Note: the PDK is modified. The flow below ran on ASAP7 with modified .lib files, in which the cells' delays, pin capacitances and power were randomly rescaled. The results are therefore not those of the original ASAP7. The other PDK files (.lef, .gds, wire RC) are unchanged.

--- config.mk ---
export PLATFORM = asap7
export DESIGN_NAME = cache_read_data_flat
export DESIGN_NICKNAME = d
export VERILOG_FILES = /design/src/rtl/cache_read_data_if.sv /design/src/rtl/cache_read_data.sv /design/src/flat_wrapper.sv
export SDC_FILE = /design/constraint.sdc
export NUM_CORES = 1
export LEC_CHECK = 0
export ABC_CLOCK_PERIOD_IN_PS = 490
export BC_NLDM_LIB_FILES = /design/modified/asap7sc7p5t_AO_RVT_FF_nldm_211120.lib /design/modified/asap7sc7p5t_INVBUF_RVT_FF_nldm_220122.lib /design/modified/asap7sc7p5t_OA_RVT_FF_nldm_211120.lib /design/modified/asap7sc7p5t_SIMPLE_RVT_FF_nldm_211120.lib /design/modified/asap7sc7p5t_SEQ_RVT_FF_nldm_220123.lib
export BUFFER_PORTS_ARGS = -buffer_cell BUFx3_ASAP7_75t_R
export CORE_MARGIN = 2
export CORE_UTILIZATION = 28
export CORNER = BC
export CTS_CLUSTER_SIZE = 30
export DETAILED_ROUTE_END_ITERATION = 7
export GPL_TIMING_DRIVEN = 0
export PLACE_DENSITY_LB_ADDON = 0.15
export SYNTH_ARGS = -nofsm -noshare
export SYNTH_HDL_FRONTEND = slang
export SYNTH_SLANG_ARGS = --single-unit
--- constraint.sdc ---
# times in ps, capacitances in fF
create_clock -name clk -period 490 [get_ports clk]
set_clock_uncertainty 10 [all_clocks]
set_input_delay 98 -clock clk [delete_from_list [all_inputs] [get_ports clk]]
set_output_delay 98 -clock clk [all_outputs]
set_load 3 [all_outputs]
--- src/rtl/cache_read_data_if.sv ---
`default_nettype none
// ============================================================================
// Module   : cache_read_data_if
// Purpose  : CPU read port plus cache-line request/return bundle for
//            cache_read_data.
// Revision : 1.0 - initial release
// ============================================================================
interface cache_read_data_if #(
    parameter int ADDR_WIDTH = 16,
    parameter int LINE_WIDTH = 128,
    parameter int WORD_WIDTH = 16
);
    localparam int OFFSET_BITS = $clog2(LINE_WIDTH / 8);

    logic                          cpu_read;
    logic [ADDR_WIDTH-1:0]         cpu_address;
    logic [1:0]                    cpu_byte_enable;
    logic [WORD_WIDTH-1:0]         cpu_rdata;
    logic                          cpu_resp;
    logic                          line_req;
    logic [ADDR_WIDTH-OFFSET_BITS-1:0] line_addr;
    logic                          line_valid;
    logic [LINE_WIDTH-1:0]         line_in;
    logic                          line_inval;

    // Environment side: the CPU and the cache array / fill logic.
    modport master (
        output cpu_read, cpu_address, cpu_byte_enable,
        output line_valid, line_in, line_inval,
        input  cpu_rdata, cpu_resp, line_req, line_addr
    );

    modport slave (
        input  cpu_read, cpu_address, cpu_byte_enable,
        input  line_valid, line_in, line_inval,
        output cpu_rdata, cpu_resp, line_req, line_addr
    );
endinterface
`default_nettype wire

--- src/rtl/cache_read_data.sv ---
`default_nettype none
// ============================================================================
// Module   : cache_read_data
// Purpose  : Fetches the addressed cache line for a CPU read and returns the
//            byte-masked 16-bit word with a one-cycle response pulse.
//            Optional macro CACHE_RD_LINE_BUF_EN keeps the last line for
//            single-cycle hits.
// Revision : 1.0 - initial release
// ============================================================================
module cache_read_data #(
    parameter int ADDR_WIDTH = 16,
    parameter int LINE_WIDTH = 128,
    parameter int WORD_WIDTH = 16
) (
    input  logic             clk,
    input  logic             reset,
    cache_read_data_if.slave bus
);
    localparam int OFFSET_BITS = $clog2(LINE_WIDTH / 8);
    localparam int WORDS       = LINE_WIDTH / WORD_WIDTH;
    localparam int IDX_BITS    = $clog2(WORDS);
    localparam int TAG_BITS    = ADDR_WIDTH - OFFSET_BITS;
    localparam int HALF        = WORD_WIDTH / 2;

    typedef enum logic [1:0] {
        IDLE  = 2'd0,
        FETCH = 2'd1,
        RESP  = 2'd2
    } state_t;

    state_t                state;
    state_t                state_next;
    logic [LINE_WIDTH-1:0] line_buf;
    logic [IDX_BITS-1:0]   word_idx;
    logic [1:0]            byte_en;
    logic [TAG_BITS-1:0]   line_addr_q;
    logic [WORD_WIDTH-1:0] rdata_q;

    logic [TAG_BITS-1:0]   req_tag;
    logic [IDX_BITS-1:0]   req_idx;
    logic                  capture;
    logic                  buf_hit;
    logic                  load_req;
    logic                  load_rdata;

    assign req_tag = bus.cpu_address[ADDR_WIDTH-1:OFFSET_BITS];
    assign req_idx = bus.cpu_address[OFFSET_BITS-1:1];
    assign capture = (state == FETCH) && bus.line_valid;

    logic unused_addr_lsb;
    assign unused_addr_lsb = bus.cpu_address[0];

`ifdef CACHE_RD_LINE_BUF_EN
    logic                buf_valid;
    logic [TAG_BITS-1:0] buf_tag;

    // Invalidate has priority over a same-cycle capture so a line written
    // during its own fetch is never served stale.
    always_ff @(posedge clk) begin
        if (reset) begin
            buf_valid <= 1'b0;
            buf_tag   <= '0;
        end else begin
            if (capture) begin
                buf_valid <= 1'b1;
                buf_tag   <= line_addr_q;
            end
            if (bus.line_inval) begin
                buf_valid <= 1'b0;
            end
        end
    end

    assign buf_hit = buf_valid && (buf_tag == req_tag) && !bus.line_inval;
`else
    logic unused_line_inval;
    assign unused_line_inval = bus.line_inval;
    assign buf_hit           = 1'b0;
`endif

    always_comb begin
        state_next = state;
        load_req   = 1'b0;
        load_rdata = 1'b0;
        case (state)
            IDLE: begin
                if (bus.cpu_read) begin
                    load_req   = 1'b1;
                    load_rdata = buf_hit;
                    state_next = buf_hit ? RESP : FETCH;
                end
            end
            FETCH: begin
                if (bus.line_valid) begin
                    load_rdata = 1'b1;
                    state_next = RESP;
                end
            end
            RESP:    state_next = IDLE;
            default: state_next = IDLE;
        endcase
    end

    // Read data is formed on the edge that enters RESP: from the incoming
    // line on a fetch, or from the held line and live request on a hit.
    logic [LINE_WIDTH-1:0] src_line;
    logic [IDX_BITS-1:0]   src_idx;
    logic [1:0]            src_be;
    logic [WORD_WIDTH-1:0] src_words [WORDS];
    logic [WORD_WIDTH-1:0] sel_word;
    logic [WORD_WIDTH-1:0] masked_word;

    assign src_line = (state == FETCH) ? bus.line_in : line_buf;
    assign src_idx  = (state == IDLE) ? req_idx : word_idx;
    assign src_be   = (state == IDLE) ? bus.cpu_byte_enable : byte_en;

    for (genvar i = 0; i < WORDS; i++) begin : g_words
        assign src_words[i] = src_line[i*WORD_WIDTH +: WORD_WIDTH];
    end

    assign sel_word    = src_words[src_idx];
    assign masked_word = {src_be[1] ? sel_word[WORD_WIDTH-1:HALF] : {HALF{1'b0}},
                          src_be[0] ? sel_word[HALF-1:0]          : {HALF{1'b0}}};

    always_ff @(posedge clk) begin
        if (reset) begin
            state       <= IDLE;
            line_buf    <= '0;
            word_idx    <= '0;
            byte_en     <= '0;
            line_addr_q <= '0;
            rdata_q     <= '0;
        end else begin
            state <= state_next;
            if (load_req) begin
                word_idx    <= req_idx;
                byte_en     <= bus.cpu_byte_enable;
                line_addr_q <= req_tag;
            end
            if (capture) begin
                line_buf <= bus.line_in;
            end
            if (load_rdata) begin
                rdata_q <= masked_word;
            end
        end
    end

    assign bus.cpu_rdata = rdata_q;
    assign bus.cpu_resp  = (state == RESP);
    assign bus.line_req  = (state == FETCH);
    assign bus.line_addr = line_addr_q;

endmodule
`default_nettype wire

--- src/flat_wrapper.sv ---
// flat-port wrapper written by rule: the top's interface ports become plain ports
module cache_read_data_flat 
#(
    parameter int ADDR_WIDTH = 16,
    parameter int LINE_WIDTH = 128,
    parameter int WORD_WIDTH = 16
)
  (clk, reset, bus_cpu_read, bus_cpu_address, bus_cpu_byte_enable, bus_line_valid, bus_line_in, bus_line_inval, bus_cpu_rdata, bus_cpu_resp, bus_line_req, bus_line_addr);
  cache_read_data_if #(.ADDR_WIDTH(ADDR_WIDTH), .LINE_WIDTH(LINE_WIDTH), .WORD_WIDTH(WORD_WIDTH)) bus_i ();
  input  logic clk;
  input  logic reset;
  input wire logic [$bits(bus_i.cpu_read)-1:0] bus_cpu_read;
  input wire logic [$bits(bus_i.cpu_address)-1:0] bus_cpu_address;
  input wire logic [$bits(bus_i.cpu_byte_enable)-1:0] bus_cpu_byte_enable;
  input wire logic [$bits(bus_i.line_valid)-1:0] bus_line_valid;
  input wire logic [$bits(bus_i.line_in)-1:0] bus_line_in;
  input wire logic [$bits(bus_i.line_inval)-1:0] bus_line_inval;
  output wire logic [$bits(bus_i.cpu_rdata)-1:0] bus_cpu_rdata;
  output wire logic [$bits(bus_i.cpu_resp)-1:0] bus_cpu_resp;
  output wire logic [$bits(bus_i.line_req)-1:0] bus_line_req;
  output wire logic [$bits(bus_i.line_addr)-1:0] bus_line_addr;
  assign bus_i.cpu_read = bus_cpu_read;
  assign bus_i.cpu_address = bus_cpu_address;
  assign bus_i.cpu_byte_enable = bus_cpu_byte_enable;
  assign bus_i.line_valid = bus_line_valid;
  assign bus_i.line_in = bus_line_in;
  assign bus_i.line_inval = bus_line_inval;
  assign bus_cpu_rdata = bus_i.cpu_rdata;
  assign bus_cpu_resp = bus_i.cpu_resp;
  assign bus_line_req = bus_i.line_req;
  assign bus_line_addr = bus_i.line_addr;
  cache_read_data #(.ADDR_WIDTH(ADDR_WIDTH), .LINE_WIDTH(LINE_WIDTH), .WORD_WIDTH(WORD_WIDTH)) u_core (.clk(clk), .reset(reset), .bus(bus_i));
endmodule
--- asap7_excerpts/config.mk ---
# Excerpt of asap7/config.mk
# A value set with ?= is a default, which the design's own settings replace.
export DONT_USE_CELLS          = *x1p*_ASAP7* *xp*_ASAP7*
export DONT_USE_CELLS          += SDF* ICG*
export IO_PLACER_H             ?= M4
export IO_PLACER_V             ?= M5
export MIN_ROUTING_LAYER       ?= M2
export MIN_CLK_ROUTING_LAYER   ?= M4
export MAX_ROUTING_LAYER       ?= M7
--- asap7_excerpts/tech.lef ---
# Excerpt of asap7/lef/asap7_tech_1x_201209.lef
LAYER M2
  TYPE ROUTING ;
  DIRECTION HORIZONTAL ;
  WIDTH 0.018 ;
  PITCH 0.045 0.036 ;
END M2
LAYER M3
  TYPE ROUTING ;
  DIRECTION VERTICAL ;
  PITCH 0.036 ;
  WIDTH 0.018 ;
END M3
LAYER M4
  TYPE ROUTING ;
  DIRECTION HORIZONTAL ;
  PITCH 0.048 ;
  WIDTH 0.024 ;
END M4
LAYER M5
  TYPE ROUTING ;
  DIRECTION VERTICAL ;
  PITCH 0.048 ;
  WIDTH 0.024 ;
END M5
LAYER M6
  TYPE ROUTING ;
  DIRECTION HORIZONTAL ;
  PITCH 0.064 ;
  WIDTH 0.032 ;
END M6
LAYER M7
  TYPE ROUTING ;
  DIRECTION VERTICAL ;
  PITCH 0.064 ;
  WIDTH 0.032 ;
  TYPE ROUTING ;
  DIRECTION VERTICAL ;
END M7
# Excerpt of asap7/lef/asap7sc7p5t_28_R_1x_220121a.lef
SITE asap7sc7p5t
  CLASS CORE ;
  SIZE 0.054 BY 0.270 ;
END asap7sc7p5t
--- asap7_excerpts/setRC.tcl ---
# Excerpt of asap7/setRC.tcl
# kohm/um and fF/um, for estimates until the routed wires are extracted.
set_layer_rc -layer M2 -resistance 4.62311E-02 -capacitance 1.84542E-01
set_layer_rc -layer M3 -resistance 3.63251E-02 -capacitance 1.53955E-01
set_layer_rc -layer M4 -resistance 2.03083E-02 -capacitance 1.89434E-01
set_layer_rc -layer M5 -resistance 1.93005E-02 -capacitance 1.71593E-01
set_layer_rc -layer M6 -resistance 1.18619E-02 -capacitance 1.76146E-01
set_layer_rc -layer M7 -resistance 1.25311E-02 -capacitance 1.47030E-01
set_wire_rc -signal -resistance 3.23151E-02 -capacitance 1.73323E-01
set_wire_rc -clock -resistance 5.13971E-02 -capacitance 1.44549E-01
--- asap7_excerpts/modified/cells.lib ---
/* modified .lib: these are not the original PDK's values */
/* An excerpt, not the whole library; the values are the modified ones that the flow read. It holds,
   for a selection of cell families, the type with the most instances after synthesis (run 1). It
   also covers part of the worst setup path after layout (run 1). Some of that path's arcs have
   their delay table, with only the index points near the path's slews and loads. The other tables
   are samples, cut to their first index points. All files have the units and conditions of the
   first. Other cells, attributes and tables are omitted. */
/* /design/modified/asap7sc7p5t_AO_RVT_FF_nldm_211120.lib (modified) */
library (asap7sc7p5t_AO_RVT_FF_nldm_211120) {
  delay_model : table_lookup;
  capacitive_load_unit (1,ff);
  leakage_power_unit : "1pW";
  time_unit : "1ps";
  voltage_unit : "1V";
  nom_voltage : 0.77;
  lu_table_template (delay_template_7x7_x1) {
    variable_1 : input_net_transition;
    variable_2 : total_output_net_capacitance;
  }
  cell (AO21x1_ASAP7_75t_R) {
    area : 0.08748;
    leakage_power () {
      value : 104.159;
    }
    pin (Y) {
      direction : output;
      function : "(A1 * A2) + (B)";
      max_capacitance : 46.08;
      timing () {
        related_pin : "A1";
        timing_sense : positive_unate;
        timing_type : combinational;
        cell_rise (delay_template_7x7_x1) {
          index_1 ("5, 10, 20");
          index_2 ("0.72, 1.44, 2.88");
          values ( \
            "12.0594, 14.2841, 18.2689", \
            "12.9181, 15.1464, 19.1259", \
            "14.3398, 16.6088, 20.6307" \
          );
        }
      }
    }
    pin (A1) {
      direction : input;
      capacitance : 0.620008;
    }
    pin (A2) {
      direction : input;
      capacitance : 0.634173;
    }
    pin (B) {
      direction : input;
      capacitance : 0.634463;
    }
  }
}
/* /design/modified/asap7sc7p5t_INVBUF_RVT_FF_nldm_220122.lib (modified) */
library (asap7sc7p5t_INVBUF_RVT_FF_nldm_211120) {
  lu_table_template (delay_template_7x7_x1) {
    variable_1 : input_net_transition;
    variable_2 : total_output_net_capacitance;
  }
  power_lut_template (power_template_7x7_x1) {
    variable_1 : input_transition_time;
    variable_2 : total_output_net_capacitance;
  }
  cell (BUFx2_ASAP7_75t_R) {
    area : 0.0729;
    leakage_power () {
      value : 99.1556;
    }
    pin (Y) {
      direction : output;
      function : "A";
      max_capacitance : 92.16;
      timing () {
        related_pin : "A";
        timing_sense : positive_unate;
        timing_type : combinational;
        cell_fall (delay_template_7x7_x1) {
          index_1 ("10, 20, 40");
          index_2 ("11.52, 23.04");
          values ( \
            "22.6567, 33.5703", \
            "25.1635, 36.0711", \
            "29.2975, 40.219" \
          );
        }
      }
      internal_power () {
        related_pin : "A";
        rise_power (power_template_7x7_x1) {
          index_1 ("5, 10, 20");
          index_2 ("1.44, 2.88, 5.76");
          values ( \
            "0.177993, 0.186115, 0.194737", \
            "0.172665, 0.179738, 0.187945", \
            "0.168141, 0.173083, 0.177479" \
          );
        }
      }
    }
    pin (A) {
      direction : input;
      capacitance : 0.496256;
    }
  }
  cell (BUFx3_ASAP7_75t_R) {
    area : 0.08748;
    pin (Y) {
      direction : output;
      function : "A";
      max_capacitance : 92.16;
      timing () {
        related_pin : "A";
        timing_sense : positive_unate;
        timing_type : combinational;
        cell_fall (delay_template_7x7_x1) {
          index_1 ("20, 40");
          index_2 ("1.44, 2.88, 5.76, 11.52");
          values ( \
            "13.6675, 14.9699, 17.1688, 21.0668", \
            "17.3801, 18.7867, 21.0832, 25.0579" \
          );
        }
      }
    }
    pin (A) {
      direction : input;
      capacitance : 0.596421;
    }
  }
  cell (INVx1_ASAP7_75t_R) {
    area : 0.04374;
    leakage_power () {
      value : 29.6807;
    }
    pin (Y) {
      direction : output;
      function : "!A";
      max_capacitance : 46.08;
    }
    pin (A) {
      direction : input;
      capacitance : 0.492276;
    }
  }
  cell (INVx2_ASAP7_75t_R) {
    area : 0.05832;
    pin (Y) {
      direction : output;
      function : "!A";
      max_capacitance : 92.16;
      timing () {
        related_pin : "A";
        timing_sense : negative_unate;
        timing_type : combinational;
        cell_fall (delay_template_7x7_x1) {
          index_1 ("10, 20, 40, 80");
          index_2 ("2.88, 5.76, 11.52");
          values ( \
            "7.31525, 10.5988, 16.9995", \
            "9.35337, 13.4434, 19.9598", \
            "11.9964, 17.4576, 25.6353", \
            "15.1517, 22.41, 33.5883" \
          );
        }
      }
    }
    pin (A) {
      direction : input;
      capacitance : 0.950724;
    }
  }
}
/* /design/modified/asap7sc7p5t_OA_RVT_FF_nldm_211120.lib (modified) */
library (asap7sc7p5t_OA_RVT_FF_nldm_211120) {
  lu_table_template (delay_template_7x7_x1) {
    variable_1 : input_net_transition;
    variable_2 : total_output_net_capacitance;
  }
  power_lut_template (power_template_7x7_x1) {
    variable_1 : input_transition_time;
    variable_2 : total_output_net_capacitance;
  }
  cell (OA211x2_ASAP7_75t_R) {
    area : 0.11664;
    leakage_power () {
      value : 125.252;
    }
    pin (Y) {
      direction : output;
      function : "(A1 * B * C) + (A2 * B * C)";
      max_capacitance : 92.16;
      timing () {
        related_pin : "A1";
        timing_sense : positive_unate;
        timing_type : combinational;
        cell_rise (delay_template_7x7_x1) {
          index_1 ("5, 10, 20");
          index_2 ("1.44, 2.88");
          values ( \
            "13.1641, 15.1256", \
            "14.1295, 16.0259", \
            "15.9882, 17.9306" \
          );
        }
      }
      internal_power () {
        related_pin : "C";
        when : "(!A1 * A2 * B)";
        rise_power (power_template_7x7_x1) {
          index_1 ("5, 10, 20");
          index_2 ("1.44, 2.88, 5.76");
          values ( \
            "0.29992, 0.307761, 0.319828", \
            "0.297139, 0.304714, 0.316886", \
            "0.293687, 0.300086, 0.303819" \
          );
        }
      }
    }
    pin (A1) {
      direction : input;
      capacitance : 0.416698;
    }
    pin (A2) {
      direction : input;
      capacitance : 0.439223;
    }
    pin (B) {
      direction : input;
      capacitance : 0.336503;
    }
    pin (C) {
      direction : input;
      capacitance : 0.344391;
    }
  }
}
/* /design/modified/asap7sc7p5t_SIMPLE_RVT_FF_nldm_211120.lib (modified) */
library (asap7sc7p5t_SIMPLE_RVT_FF_nldm_250407) {
  lu_table_template (delay_template_7x7) {
    variable_1 : input_net_transition;
    variable_2 : total_output_net_capacitance;
  }
  cell (AND2x2_ASAP7_75t_R) {
    area : 0.08748;
    cell_leakage_power : 109.667;
    leakage_power () {
      value : 109.667;
    }
    pin (Y) {
      direction : output;
      function : "(A * B)";
      max_capacitance : 92.16;
      timing () {
        related_pin : "A";
        timing_sense : positive_unate;
        timing_type : combinational;
        cell_rise (delay_template_7x7) {
          index_1 ("5, 10, 20");
          index_2 ("1.44, 2.88");
          values ( \
            "8.20949, 9.6152", \
            "8.75745, 10.1618", \
            "9.73538, 11.1472" \
          );
        }
      }
    }
    pin (A) {
      direction : input;
      capacitance : 0.559872;
    }
    pin (B) {
      direction : input;
      capacitance : 0.571241;
    }
  }
  cell (NAND2x1_ASAP7_75t_R) {
    area : 0.08748;
    cell_leakage_power : 125.599;
    leakage_power () {
      value : 125.599;
    }
    pin (Y) {
      direction : output;
      function : "(!A) + (!B)";
      max_capacitance : 46.08;
      timing () {
        related_pin : "B";
        timing_sense : negative_unate;
        timing_type : combinational;
        cell_rise (delay_template_7x7) {
          index_1 ("20, 40, 80");
          index_2 ("5.76, 11.52, 23.04");
          values ( \
            "15.7616, 25.3887, 44.4817", \
            "20.0885, 29.7693, 48.8954", \
            "26.9096, 38.4733, 57.7935" \
          );
        }
      }
    }
    pin (A) {
      direction : input;
      capacitance : 0.787655;
    }
    pin (B) {
      direction : input;
      capacitance : 0.788801;
    }
  }
  cell (NOR2x1_ASAP7_75t_R) {
    area : 0.08748;
    cell_leakage_power : 64.6808;
    leakage_power () {
      value : 64.6808;
    }
    pin (Y) {
      direction : output;
      function : "(!A * !B)";
      max_capacitance : 46.08;
      timing () {
        related_pin : "A";
        timing_sense : negative_unate;
        timing_type : combinational;
        cell_rise (delay_template_7x7) {
          index_1 ("5, 10");
          index_2 ("0.72, 1.44, 2.88");
          values ( \
            "4.1873, 5.35312, 7.6333", \
            "4.93943, 6.14246, 8.43404" \
          );
        }
      }
    }
    pin (A) {
      direction : input;
      capacitance : 1.04586;
    }
    pin (B) {
      direction : input;
      capacitance : 1.06002;
    }
  }
  cell (OR2x2_ASAP7_75t_R) {
    area : 0.08748;
    cell_leakage_power : 183.694;
    leakage_power () {
      value : 183.694;
    }
    pin (Y) {
      direction : output;
      function : "(A) + (B)";
      max_capacitance : 92.16;
      timing () {
        related_pin : "A";
        timing_sense : positive_unate;
        timing_type : combinational;
        cell_rise (delay_template_7x7) {
          index_1 ("5, 10");
          index_2 ("1.44, 2.88");
          values ( \
            "14.2837, 16.639", \
            "15.8444, 18.1936" \
          );
        }
      }
    }
    pin (A) {
      direction : input;
      capacitance : 0.516707;
    }
    pin (B) {
      direction : input;
      capacitance : 0.514838;
    }
  }
}
/* /design/modified/asap7sc7p5t_SEQ_RVT_FF_nldm_220123.lib (modified) */
library (asap7sc7p5t_SEQ_RVT_FF_nldm_220123) {
  lu_table_template (delay_template_7x7) {
    variable_1 : input_net_transition;
    variable_2 : total_output_net_capacitance;
  }
  power_lut_template (passive_power_template_7x1) {
    variable_1 : input_transition_time;
  }
  cell (DFFHQNx1_ASAP7_75t_R) {
    area : 0.2916;
    leakage_power () {
      value : 159.74;
    }
    pin (QN) {
      direction : output;
      function : "IQN";
      max_capacitance : 46.08;
      timing () {
        related_pin : "CLK";
        timing_sense : non_unate;
        timing_type : rising_edge;
        cell_rise (delay_template_7x7) {
          index_1 ("5, 10");
          index_2 ("0.72, 1.44");
          values ( \
            "22.9533, 25.2186", \
            "24.0229, 26.2611" \
          );
        }
      }
    }
    pin (CLK) {
      direction : input;
      capacitance : 0.443708;
      internal_power () {
        when : "(!D * !QN)";
        fall_power (passive_power_template_7x1) {
          index_1 ("5, 10, 20");
          values ( \
            "0.744537, 0.738527, 0.733178" \
          );
        }
      }
    }
    pin (D) {
      direction : input;
      capacitance : 0.528147;
    }
    ff (IQN,IQNN) {
      clocked_on : "CLK";
      next_state : "!D";
    }
  }
}
Results with the modified .lib:
# Use of the excerpt's cells after synthesis (run 1)
[synth_cells_by_type] cell="BUFx2" n=249 total_area_um2=18.152
[synth_cells_by_type] cell="NAND2x1" n=178 total_area_um2=15.571
[synth_cells_by_type] cell="OA211x2" n=164 total_area_um2=19.129
[synth_cells_by_type] cell="DFFHQNx1" n=163 total_area_um2=47.531
[synth_cells_by_type] cell="INVx1" n=99 total_area_um2=4.330
[synth_cells_by_type] cell="AND2x2" n=89 total_area_um2=7.786
[synth_cells_by_type] cell="AO21x1" n=77 total_area_um2=6.736
[synth_cells_by_type] cell="NOR2x1" n=30 total_area_um2=2.624
[synth_cells_by_type] cell="OR2x2" n=24 total_area_um2=2.100
[synth_cells_by_type] cell="BUFx3" n=5 total_area_um2=0.437
[synth_cells_by_type] cell="INVx2" n=4 total_area_um2=0.233
[synth_cells_by_type] cell="other types (22)" n=269 total_area_um2=33.447
[synth_cells_by_type] cell="total" n=1351 total_area_um2=158.076

# Cell delays on the worst setup path of the routed design (run 1)
# With extracted wires. A load is pins plus wire; the timer also models wire resistance, so a delay can differ from the table's value at that load.
[layout_launch] path_kind="register to output" launch_clock_arrival_ps=49.2
[layout_arcs] cell="DFFHQNx1" arc="CLK -> QN" edges="rise -> rise" wire_delay_in_ps=0.0 in_slew_ps=7.8 fanout=1 load_fF=1.19 arc_delay_ps=25.0 t_out_ps=74.2
[layout_arcs] cell="BUFx6f" arc="A -> Y" edges="rise -> rise" wire_delay_in_ps=0.1 in_slew_ps=10.6 fanout=8 load_fF=10.08 arc_delay_ps=12.3 t_out_ps=86.5
[layout_arcs] cell="INVx2" arc="A -> Y" edges="rise -> fall" wire_delay_in_ps=1.5 in_slew_ps=13.0 fanout=8 load_fF=7.30 arc_delay_ps=12.5 t_out_ps=100.6
[layout_arcs] cell="NAND2x1" arc="B -> Y" edges="fall -> rise" wire_delay_in_ps=0.3 in_slew_ps=20.8 fanout=9 load_fF=8.48 arc_delay_ps=19.3 t_out_ps=120.2
[layout_arcs] cell="INVx2" arc="A -> Y" edges="rise -> fall" wire_delay_in_ps=1.7 in_slew_ps=37.5 fanout=7 load_fF=7.40 arc_delay_ps=18.6 t_out_ps=140.5
[layout_arcs] cell="BUFx2" arc="A -> Y" edges="fall -> fall" wire_delay_in_ps=1.6 in_slew_ps=26.9 fanout=10 load_fF=12.62 arc_delay_ps=24.8 t_out_ps=166.8
[layout_arcs] cell="BUFx3" arc="A -> Y" edges="fall -> fall" wire_delay_in_ps=6.5 in_slew_ps=36.5 fanout=1 load_fF=3.40 arc_delay_ps=18.4 t_out_ps=191.7
[layout_path_end] t_arrival_ps=192.2 t_required_ps=382.0 setup_slack_ps=189.8

Results with the modified .lib:
==> results of run 1 <==
==> per-layer routing <==
metal  vias to the layer above  GRT usage  wire length, µm
M7                           -          0                0
M6                           0          0                3
M5                           5     0.0289              261
M4                         174     0.0449              789
M3                        1023      0.191             2990
M2                        7958      0.227             2580
M1                        4995          -                -
==> layout make-up <==
type	instances	area (µm²)	area share
Buffer	259	19.3	0.104
Tap cell	174	5.07	0.0273
Timing Repair Buffer	177	15.5	0.0833
Inverter	103	4.56	0.0246
Sequential cell	163	47.5	0.256
Clock buffer	23	6.62	0.0356
Multi-Input combinational cell	826	86.7	0.466
Clock inverter	9	0.612	0.00329
==> synth_stat cells <==
cell and n:
OR5x1 2, AND4x1 7, AO21x1 77, AOI21x1 16
OA222x2 14, BUFx3 5, BUFx6f 5, AOI221x1 8
OAI22x1 6, NAND2x2 1, AO221x1 19, BUFx2 249
OA33x2 8, NOR2x1 30, OA21x2 37, OA31x2 14
AND2x2 89, AO222x2 5, NOR3x1 6, OR3x1 18
AOI22x1 10, OA211x2 164, AO32x1 25, INVx1 99
AND3x1 56, NAND2x1 178, INVx2 4, AO22x1 1
DFFHQNx1 163, OR4x1 7, OR2x2 24, OAI21x1 3
AND2x4 1
==> worst min path at each step <==
stage and end:
2_1_floorplan u_core.bus.cpu_rdata[14], 3_3_place_gp u_core.bus.cpu_rdata[14], 3_5_place_dp u_core.bus.cpu_rdata[14], 4_1_cts u_core.bus.cpu_rdata[14]
5_1_grt u_core.bus.cpu_rdata[14], 6_report u_core.bus.cpu_rdata[7]
==> cells by family (layout without fill, tap and decap cells) <==
kind of cell	after synthesis	in the layout	share of synthesized area
AO/OA/AOI/OAI	407	407	0.311
AND/OR/NAND/NOR	419	419	0.237
buffers and inverters	362	571	0.151
flip-flops	163	163	0.301
==> state kept, by name, indices dropped and copies added, names as in the netlist <==
register / cells
u_core.line_buf: 128
u_core.bus.line_addr: 12
u_core.state: 2
u_core.word_idx: 3
u_core.bus.cpu_rdata: 16
u_core.byte_en: 2
==> per-stage QoR <==
step	instances	cell area [µm²]
after floorplan	1351	158
after global placement	1702	179
after detailed placement	1702	179
after CTS	1734	186
after global routing	1734	186
final	1734	186
==> where the power goes <==
part	leakage [nW]	switching [mW]	internal [mW]	total (mW)
combinational	114	0.208	0.229	0.437
clock	7.89	0.214	0.305	0.519
sequential	28.2	0.0238	0.561	0.585
total	150	0.445	1.10	1.54
==> worst max-delay path: cells and delay by family, from the launching register on <==
family / cells / cell delay, ps
buffers and inverters: 5 / 87
AND/OR/NAND/NOR: 1 / 19
flip-flops: 1 / 25
==> metrics.md, run 1 <==
| Metric | Value |
|---|---|
| Outcome | complete, no violations |
| CTS Sinks | 163 |
| Core ar. | between 500 and 600 µm² |
| CTS tree | built |
| Final Slew Violations | 0 |
| First-pass GRT wire length | 8800 µm |
| Synth Cell Area | about 160 µm² |
| Die Y | between 20 and 30 µm |
| Final wirelength | around 6600 µm |
| Largest area contributor in the netlist | DFFHQNx1 |
| Worst Hold Class | reg -> reg |
| CTS Buffer Depth | 2 |
| RSZ-0062 raised after global routing | no |
| Crit path DAT | around 190 ps |
| Hold Slack | about 22 ps |
| Hold bufs inserted after CTS | 0 |
| Least-Margin Pin Slew | 58.2 ps |
| Post_cts resized | 0 |
| Net count reported at finish | 1698 |
| Yosys reg bits | about 160 |
| Most frequent cells in the layout | BUFx2, BUFx3, NAND2x1 |
| Nature of the critical path endpoint | output port |
| Hpwl dp | about 5000 µm |
| Root buffer cell | BUFx8 |
| Clock-pin slew on the worst setup and hold paths | roughly 7.8 ps |
| Setup TNS Final | 0 ps |
| Min-delay src | u_core.bus.cpu_rdata[7] |
| FMAX | 3330 MHz |
| CP required | 382 ps |
| Slowest cell delay on critical path | approximately 25 ps |
| Row count | between 80 and 90 |
| Worst IR Drop VDD | between 3000 and 4000 µV |
| CP cell instances | BUFx6f -> INVx2 -> NAND2x1 -> INVx2 -> BUFx2 -> BUFx3 |
| Vias in the first global route | ~12000 |
| Total power | 1.54 mW |
| Gr ovfl total | 0 |
| IO Count | about 180 |
| Clk Latency, worst-skew pair | roughly 51 ps |
| WL/cell | 3.82 µm |
| Worst R2R Start | u_core.state[0] |
| Hold Path Cell Cnt | 2 |
| Endpoints failing setup | 0 |
| Crit path to | bus_line_req |
| Sequential area share after synthesis | 0.301 |
| Crit path time final | 300 ps |
| Syn avg cell area | around 0.12 µm² |
| Reg2reg end | u_core.bus.cpu_rdata[14] |
| Period utilization | 0.613 |
| Vias | about 14000 |
| DRC | 0 |
| Detailed Route Iter0 Violations | 370 |
| Critical path class | reg -> out |
| Static Leak | 150 nW |
| Max Cap Viol | 0 |
| Setup WS pre-CTS | 225 ps |
| Yosys cell types | 33 |
| Setup WS post-layout | 190 ps |
| Post-Syn Instances | ~1400 |
| DRT antenna net count | 0 |
| Setup bufs post-CTS | 0 |
| PortBufs | 177 |
| Ant. Diodes | 0 |
| Total CTS buffers | 17 |
| Pre-antenna DRT Iters | 4 |
| Crit Path Max Fanout | 10 |
| # fillers | about 2800 |
| Die width | ~28 µm |
| Starting Density | 0.284 |
| Worst slew margin | 0.818 |
| Post-Syn Nets | 1502 |
| Most common cell on crit path | INVx2 |
| PwrDens | 8290 nW/µm² |
| Final Hold Fails | 0 |
| Leading cell type in the layout, fill and taps excluded | BUFx2 |
| Via/cell ratio | just over 8 |
| Largest net degree at the start of global routing | 17 |
| Reg2reg path depth | 9 |
| Share of cells above drive strength 1 | 0.529 |
| Total GRT Usage | 0.101 |
| Critical path origin | u_core.state[0] |
| FF-to-FF setup slack | between 200 and 300 ps |
| Yosys top cell area share | 0.301 |
| Final core occ | 0.334 |
| Max H-tree Level | 4 |
| Kind of launch point of the worst setup path | register |
| Area grow syn2layout | 17.6% |
| RePlAce Congestion | just over 0.6 |
| Die area | 771 µm² |
| Warnings from Yosys | 1 |
| Slowest cell on the critical path | DFFHQNx1 |
| Ranking of synthesized cells by area | DFFHQNx1, OA211x2, BUFx2, NAND2x1, AND2x2 |
(Power assumes the default switching activity.)
==> inputs of run 2 (changes only) <==
--- a/config.mk
+++ b/config.mk
@@ -5,7 +5,8 @@
 export SDC_FILE = /design/constraint.sdc
 export NUM_CORES = 1
 export LEC_CHECK = 0
-export ABC_CLOCK_PERIOD_IN_PS = 490
+export ABC_AREA = 1
+export ABC_CLOCK_PERIOD_IN_PS = 290
 export BC_NLDM_LIB_FILES = /design/modified/asap7sc7p5t_AO_RVT_FF_nldm_211120.lib /design/modified/asap7sc7p5t_INVBUF_RVT_FF_nldm_220122.lib /design/modified/asap7sc7p5t_OA_RVT_FF_nldm_211120.lib /design/modified/asap7sc7p5t_SIMPLE_RVT_FF_nldm_211120.lib /design/modified/asap7sc7p5t_SEQ_RVT_FF_nldm_220123.lib
 export BUFFER_PORTS_ARGS = -buffer_cell BUFx3_ASAP7_75t_R
 export CORE_MARGIN = 2
==> constraint.sdc (replaced) <==
# times in ps, capacitances in fF
create_clock -name clk -period 290 [get_ports clk]
set_clock_uncertainty 10 [all_clocks]
set_input_delay 58 -clock clk [delete_from_list [all_inputs] [get_ports clk]]
set_output_delay 58 -clock clk [all_outputs]
set_load 3 [all_outputs]
Results with the modified .lib:
==> run 2 against run 1 <==
  * Critical path depth shrank 1
  * Setup slack lost 140 ps
  * Total power increased by 66%
  * Synthesized area up 2.7%
  * Final area grew 2.3%
  * Synthesized cell count up 3.8%
  * Sequential share of layout area down 0.58 points
  * Core utilization barely moved
  * Largest power group unchanged
==> metrics.md, run 2 <==
| Metric | Value |
|---|---|
| Slowest cell on the critical path | DFFHQNx1 |
| Reg2reg end | u_core.bus.cpu_rdata[1] |
| Hold Path Cell Cnt | 2 (unchanged) |
| Design Area, Final | 190 µm² (+2.3%) |
| Worst Hold Class | in -> reg |
| Sequential area share after synthesis | 0.293 (-0.00789) |
| Most frequent cells in the layout | NAND2x1, OAI21x1, BUFx3 |
| Hold bufs inserted after CTS | 0 (unchanged) |
| Most common cell in the netlist | NAND2x1 |
| Largest area contributor in the netlist | DFFHQNx1 |
| Area grow syn2layout | 17.2% |
| Period utilization | 0.828 |
| Yosys reg bits | 163 (unchanged) |
| Vias | 12800 (-9.5%) |
| RePlAce Congestion | 0.579 (-4.3%) |
| DRC | 0 (unchanged) |
| Crit path DAT | 172 ps (-20 ps) |
| Starting Density | 0.285 (+0.00109) |
| Min-delay src | reset |
| Final wirelength | 5770 µm (-13%) |
| Hpwl dp | 4420 µm (-10%) |
| Ranking of synthesized cells by area | DFFHQNx1, NAND2x1, OAI21x1, OA211x2, BUFx2 |
| Row count | 88 (+1.1%) |
| Ant. Diodes | 0 (unchanged) |
| Total CTS buffers | 17 (unchanged) |
| Worst IR Drop VDD | 4570 µV (+43%) |
| Root buffer cell | BUFx8 |
| Post-synth top cells | NAND2x1, OAI21x1, BUFx2, DFFHQNx1, OA211x2 |
| Critical path class | reg -> out |
| Post-Syn Instances | 1403 (+3.8%) |
| Detailed Route Iter0 Violations | 171 (-54%) |
| PortBufs | 178 (+0.56%) |
| RSZ-0062 raised after global routing | no |
| Final Slew Violations | 0 (unchanged) |
| Setup bufs post-CTS | 0 (unchanged) |
| Post-Place Cell Area | 183 µm² (+2.5%) |
| Setup TNS Final | 0 ps (unchanged) |
| Static Leak | 158 nW (+5.3%) |
| CTS Sinks | 163 (unchanged) |
| Yosys top cell area share | 0.293 (-0.00789) |
| Kind of launch point of the worst setup path | register |
| CTS tree | built |
| PwrDens | 13400 nW/µm² (+62%) |
| Warnings from Yosys | 1 (unchanged) |
| Ys async rst share | 0 (unchanged) |
| Vias in the first global route | 11300 (-5.6%) |
| Worst slew margin | 0.824 (+0.00558) |
| Slowest cell delay on critical path | 37 ps (+12 ps) |
| CP required | 222 ps (-160 ps) |
| WL/cell | 3.23 µm (-15%) |
| Worst R2R Start | u_core.state[1] |
| Crit Path Max Fanout | 10 (unchanged) |
| Biggest register | u_core.line_buf |
| CTS Buffer Depth | 2 (unchanged) |
| Gr ovfl total | 0 (unchanged) |
| FF-to-FF setup slack | 110 ps (-172 ps) |
| Outcome | complete, no violations |
| Synth Cell Area | 162 µm² (+2.7%) |
| Max Cap Viol | 0 (unchanged) |
| Core ar. | 570 µm² (+2.3%) |
| Crit path time final | around 240 ps |
| Via/cell ratio | 7.17 (-12%) |
| Max H-tree Level | 4 (unchanged) |
| Post_cts resized | 0 (unchanged) |
| Nature of the critical path endpoint | output port |
| First-pass GRT wire length | 7910 µm (-10%) |
| Yosys cell types | 19 (-42%) |
| Non-Filler Instances | 1788 (+3.1%) |
| Worst Hold Path EP | u_core.state[1] |
| Post-Place Cells | 1757 (+3.2%) |
| Least-Margin Pin Slew | 56.4 ps (-1.78 ps) |
| Die Y | 28.1 µm (+1.1%) |
| Post-Syn Nets | 1554 (+3.5%) |
| Main synth FF type | DFFHQNx1 |
| Most common cell on crit path | BUFx3 |
| Final Hold Fails | 0 (unchanged) |
| Die area | 788 µm² (+2.3%) |
| FMAX | ~4200 MHz |
| Share of cells above drive strength 1 | 0.389 (-0.141) |
| Final core occ | 0.334 (about the same) |
| Reg2reg path depth | 10 (+1) |
| Max FFs per register | 128 (unchanged) |
| IO Count | 181 (unchanged) |
| Endpoints failing setup | 0 (unchanged) |
| Total GRT Usage | 0.0868 (-0.0138) |
| Net count reported at finish | 1751 (+3.1%) |
| Clk Latency, worst-skew pair | 50 ps (about the same) |
| Syn avg cell area | 0.116 µm² (-1.1%) |
| Die width | 28.1 µm (+1.1%) |
| Largest net degree at the start of global routing | 17 (unchanged) |
| CP cell instances | INVx4 -> NOR2x2 -> BUFx3 -> BUFx4f -> BUFx3 |
| Leading cell type in the layout, fill and taps excluded | NAND2x1 |
| DRT antenna net count | 0 (unchanged) |
| Clock-pin slew on the worst setup and hold paths | 9 ps (about the same) |
| Pre-antenna DRT Iters | 4 (unchanged) |
-- run 2: worst max-delay path, delay by kind of cell, from the launching register on --
family | cells | cell delay (ps)
AND/OR/NAND/NOR | 1 | 10
buffers and inverters | 4 | 70
flip-flops | 1 | 37
-- run 2: metrics by stage --
stage / hold slack, ps / setup slack, ps / total power [mW]
3_5_place_dp: 26.6 / 99.2 / 1.72
5_1_grt: 5.63 / 43.1 / 2.63
6_report: 8.10 / 49.8 / 2.55
3_3_place_gp: 26.5 / 98.2 / 1.72
4_1_cts: 5.09 / 47.8 / 2.57
2_1_floorplan: 29.7 / 134 / 1.54
-- run 2: worst max path at each step --
stage | start | endpoint | cells after the start
after global routing | u_core.state[1] | bus_line_req | 5
after detailed placement | reset | u_core.line_buf[92] | 6
final | u_core.state[1] | bus_line_req | 5
after floorplan | u_core.state[1] | bus_line_req | 4
after global placement | reset | u_core.line_buf[91] | 6
after CTS | u_core.state[1] | bus_line_req | 5
-- run 2: area by class of cell --
class	instances	area [µm²]
Buffer	234	19.1
Clock buffer	22	6.30
Clock inverter	9	0.875
Fill cell	2839	379
Inverter	100	4.48
Multi-Input combinational cell	906	91.2
Sequential cell	163	47.5
Tap cell	176	5.13
Timing Repair Buffer	178	15.6
-- run 2: cell families (layout without fill, tap and decap cells) --
group,Yosys count,count (layout),share of synthesized area
simple gates,538,538,0.300
compound gates,368,368,0.262
buf+inv,334,543,0.146
flops,163,163,0.293
-- run 2: layer usage --
layer	vias up	GRT usage	wire [µm]
M4	153	0.0316	461
M7	-	0	0
M2	7201	0.198	2420
M5	2	0.0337	287
M6	2	0	0
M3	658	0.162	2600
M1	4797	-	-
-- run 2: power breakdown --
part / total, mW / leakage, nW / switching [mW] / internal [mW]
clock: 0.849 / 7.58 / 0.358 / 0.490
sequential: 0.978 / 28.2 / 0.0295 / 0.948
combinational: 0.728 / 122 / 0.402 / 0.326
total: 2.55 / 158 / 0.790 / 1.76
==> inputs of run 3 (changes only) <==
--- a/config.mk
+++ b/config.mk
@@ -6,7 +6,7 @@
 export NUM_CORES = 1
 export LEC_CHECK = 0
 export ABC_AREA = 1
-export ABC_CLOCK_PERIOD_IN_PS = 290
+export ABC_CLOCK_PERIOD_IN_PS = 220
 export BC_NLDM_LIB_FILES = /design/modified/asap7sc7p5t_AO_RVT_FF_nldm_211120.lib /design/modified/asap7sc7p5t_INVBUF_RVT_FF_nldm_220122.lib /design/modified/asap7sc7p5t_OA_RVT_FF_nldm_211120.lib /design/modified/asap7sc7p5t_SIMPLE_RVT_FF_nldm_211120.lib /design/modified/asap7sc7p5t_SEQ_RVT_FF_nldm_220123.lib
 export BUFFER_PORTS_ARGS = -buffer_cell BUFx3_ASAP7_75t_R
 export CORE_MARGIN = 2
==> constraint.sdc (replaced) <==
# times in ps, capacitances in fF
create_clock -name clk -period 220 [get_ports clk]
set_clock_uncertainty 10 [all_clocks]
set_input_delay 44 -clock clk [delete_from_list [all_inputs] [get_ports clk]]
set_output_delay 44 -clock clk [all_outputs]
set_load 3 [all_outputs]
Results with the modified .lib:
==> run 3 against run 2 <==
  * Clock power rose by 32%
  * Routed wire length about the same
  * Via count up 0.37%
  * Total power is 32% higher
  * Worst hold slack got worse by 4.4 ps
  * Setup slack got worse by 45 ps
  * Sequential power increased by 32%
==> metrics.md, run 3 (synthesis gave the netlist of run 2 again) <==
| Metric | Value |
|---|---|
| CTS tree | built |
| Final wirelength | 5770 µm (about the same) |
| Clock-pin slew on the worst setup and hold paths | 9 ps (about the same) |
| Max Cap Viol | 0 (unchanged) |
| Non-Filler Instances | 1800 (+0.67%) |
| Via/cell ratio | 7.14 (-0.30%) |
| Ant. Diodes | 0 (unchanged) |
| IO Count | 181 (unchanged) |
| Endpoints failing setup | 0 (unchanged) |
| Crit path time final | 215 ps |
| Setup bufs post-CTS | 0 (unchanged) |
| Register area | 47.5 µm² (about the same) |
| Final core occ | 0.335 (+0.00146) |
| Die Y | 28.1 µm (unchanged) |
| Slowest cell delay on critical path | 36 ps (about the same) |
| DRC | 0 (unchanged) |
| Clock power share | 0.332 (about the same) |
| Internal | 2.33 mW (+32%) |
| Net count reported at finish | 1763 (+0.69%) |
| PwrDens | 17600 nW/µm² (+31%) |
| Core ar. | 570 µm² (unchanged) |
| Total CTS buffers | 17 (unchanged) |
| Final Slew Violations | 0 (unchanged) |
| PortBufs | 178 (unchanged) |
| CP required | 166 ps (-56 ps) |
| CP cell instances | INVx4 -> NOR2x2 -> BUFx3 |
| Starting Density | 0.285 (unchanged) |
| Final Hold Fails | 0 (unchanged) |
| Setup TNS Final | 0 ps (unchanged) |
| Period utilization | 0.976 |
| Outcome | complete, no violations |
| Detailed Route Iter0 Violations | 202 (+18%) |
| # fillers | 2832 (-0.25%) |
| Crit Path Max Fanout | 25 (+15) |
| WL/cell | 3.21 µm (-0.62%) |
| Root buffer cell | BUFx8 |
| Kind of launch point of the worst setup path | register |
| Die width | 28.1 µm (unchanged) |
| Total GRT Usage | 0.0870 (+0.000127) |
| Clk Latency, worst-skew pair | 49 ps (about the same) |
| Hpwl dp | 4420 µm (unchanged) |
| Leading cell type in the layout, fill and taps excluded | NAND2x1 |
| Max H-tree Level | 4 (unchanged) |
| Switching share of power | 0.309 (about the same) |
| Sw Pwr | 1.04 mW (+32%) |
| Post-Place Cells | 1757 (unchanged) |
| Worst IR Drop VDD | 5990 µV (+31%) |
| Worst slew margin | 0.729 (-0.0948) |
| Pre-antenna DRT Iters | 5 (+1) |
| Biggest register | u_core.line_buf |
| Logic gate share of total power | 0.286 (about the same) |
| DRT antenna net count | 0 (unchanged) |
| Area of the multi-input gates | 91.2 µm² (unchanged) |
| Static Leak | 159 nW (+0.35%) |
| Gr ovfl total | 0 (unchanged) |
| Slowest cell on the critical path | DFFHQNx2 |
| CTS Sinks | 163 (unchanged) |
| Vias in the first global route | 11400 (+0.60%) |
| RSZ-0062 raised after global routing | no |
| First-pass GRT wire length | 7920 µm (+0.24%) |
| CTS Buffer Depth | 2 (unchanged) |
| Area grow syn2layout | 17.7% |
| Least-Margin Pin Slew | 86.7 ps (+30.3 ps) |
| Share of cells above drive strength 1 | 0.394 (+0.00513) |
| Sequential share of power | 0.382 (about the same) |
| Crit path DAT | 161 ps (-11 ps) |
| Die area | 788 µm² (unchanged) |
| Vias | 12900 (+0.37%) |
| RePlAce Congestion | 0.579 (unchanged) |
| Nature of the critical path endpoint | output port |
| Row count | 88 (unchanged) |
| Max FFs per register | 128 (unchanged) |
| FMAX | 4660 MHz |
| Worst Hold Class | in -> reg |
| Critical path class | reg -> out |
| FF-to-FF setup slack | 17 ps (-92 ps) |
| Largest net degree at the start of global routing | 17 (unchanged) |
| Most frequent cells in the layout | NAND2x1, OAI21x1, BUFx3 |
==> run 3: changes by cell type in the layout (fill, tap and decap cells not counted) <==
cell,delta
BUFx3,-1
BUFx4f,-1
DFFHQNx2,+1
BUFx2,+14
DFFHQNx1,-1
==> run 3: area by class of cell <==
| type | instances | share of cell area |
|---|---|---|
| flip-flops and latches | 163 | 0.249 |
| inverters | 100 | 0.0234 |
| clock buffers | 22 | 0.0330 |
| repair buffers | 192 | 0.0869 |
| plain buffers | 232 | 0.0991 |
| multi-input cells | 906 | 0.477 |
| clock inverters | 9 | 0.00458 |
| well taps | 176 | 0.0269 |
==> run 3: repair_timing <==
action / CTS / global route
resized for setup: 1 / 0
hold buffers: 14 / 0
hold endpoints to repair: 14 / 0
endpoints found under the setup margin: 1 / 1
==> run 3: worst max-delay path: cells and delay by family (launching register included) <==
kind,cells,cell delay (ps)
buf+inv,2,39
flops,1,36
simple gates,1,16
==> run 3: path summary, 6_finish.rpt <==
| check | from | end | cells past startpoint |
|---|---|---|---|
| max reg2reg | u_core.state[1] | u_core.bus.cpu_rdata[1] | 10 |
| min | reset | u_core.state[1] | 3 |
| min reg2reg | u_core.bus.cpu_rdata[2] | u_core.bus.cpu_rdata[2] | 4 |
| max | u_core.state[1] | bus_line_req | 3 |
==> run 3: power groups by stage <==
| stage | clock network [mW] | registers (mW) | logic (mW) |
|---|---|---|---|
| 3_3_place_gp | 0 | 1.31 | 0.957 |
| 6_report | 1.12 | 1.29 | 0.963 |
| 2_1_floorplan | 0 | 1.31 | 0.717 |
| 5_1_grt | 1.17 | 1.29 | 1.01 |
| 3_5_place_dp | 0 | 1.31 | 0.960 |
| 4_1_cts | 1.14 | 1.29 | 0.967 |
==> run 3: metrics by stage <==
step,hold slack (ps),setup slack (ps),total power [mW],area [µm²]
6_report,3.68,5.25,3.37,191
4_1_cts,0.445,2.47,3.39,191
5_1_grt,1.20,0.368,3.47,191
2_1_floorplan,29.7,75.5,2.03,162
3_3_place_gp,26.5,42.2,2.27,183
3_5_place_dp,26.6,42.8,2.27,183
==> run 3: layer usage <==
layer	GRT usage	routed length [µm]	vias to the layer above
M1	-	-	4821
M2	0.198	2420	7244
M3	0.164	2610	639
M4	0.0312	453	152
M5	0.0335	284	2
M6	0	0	2
M7	0	0	-
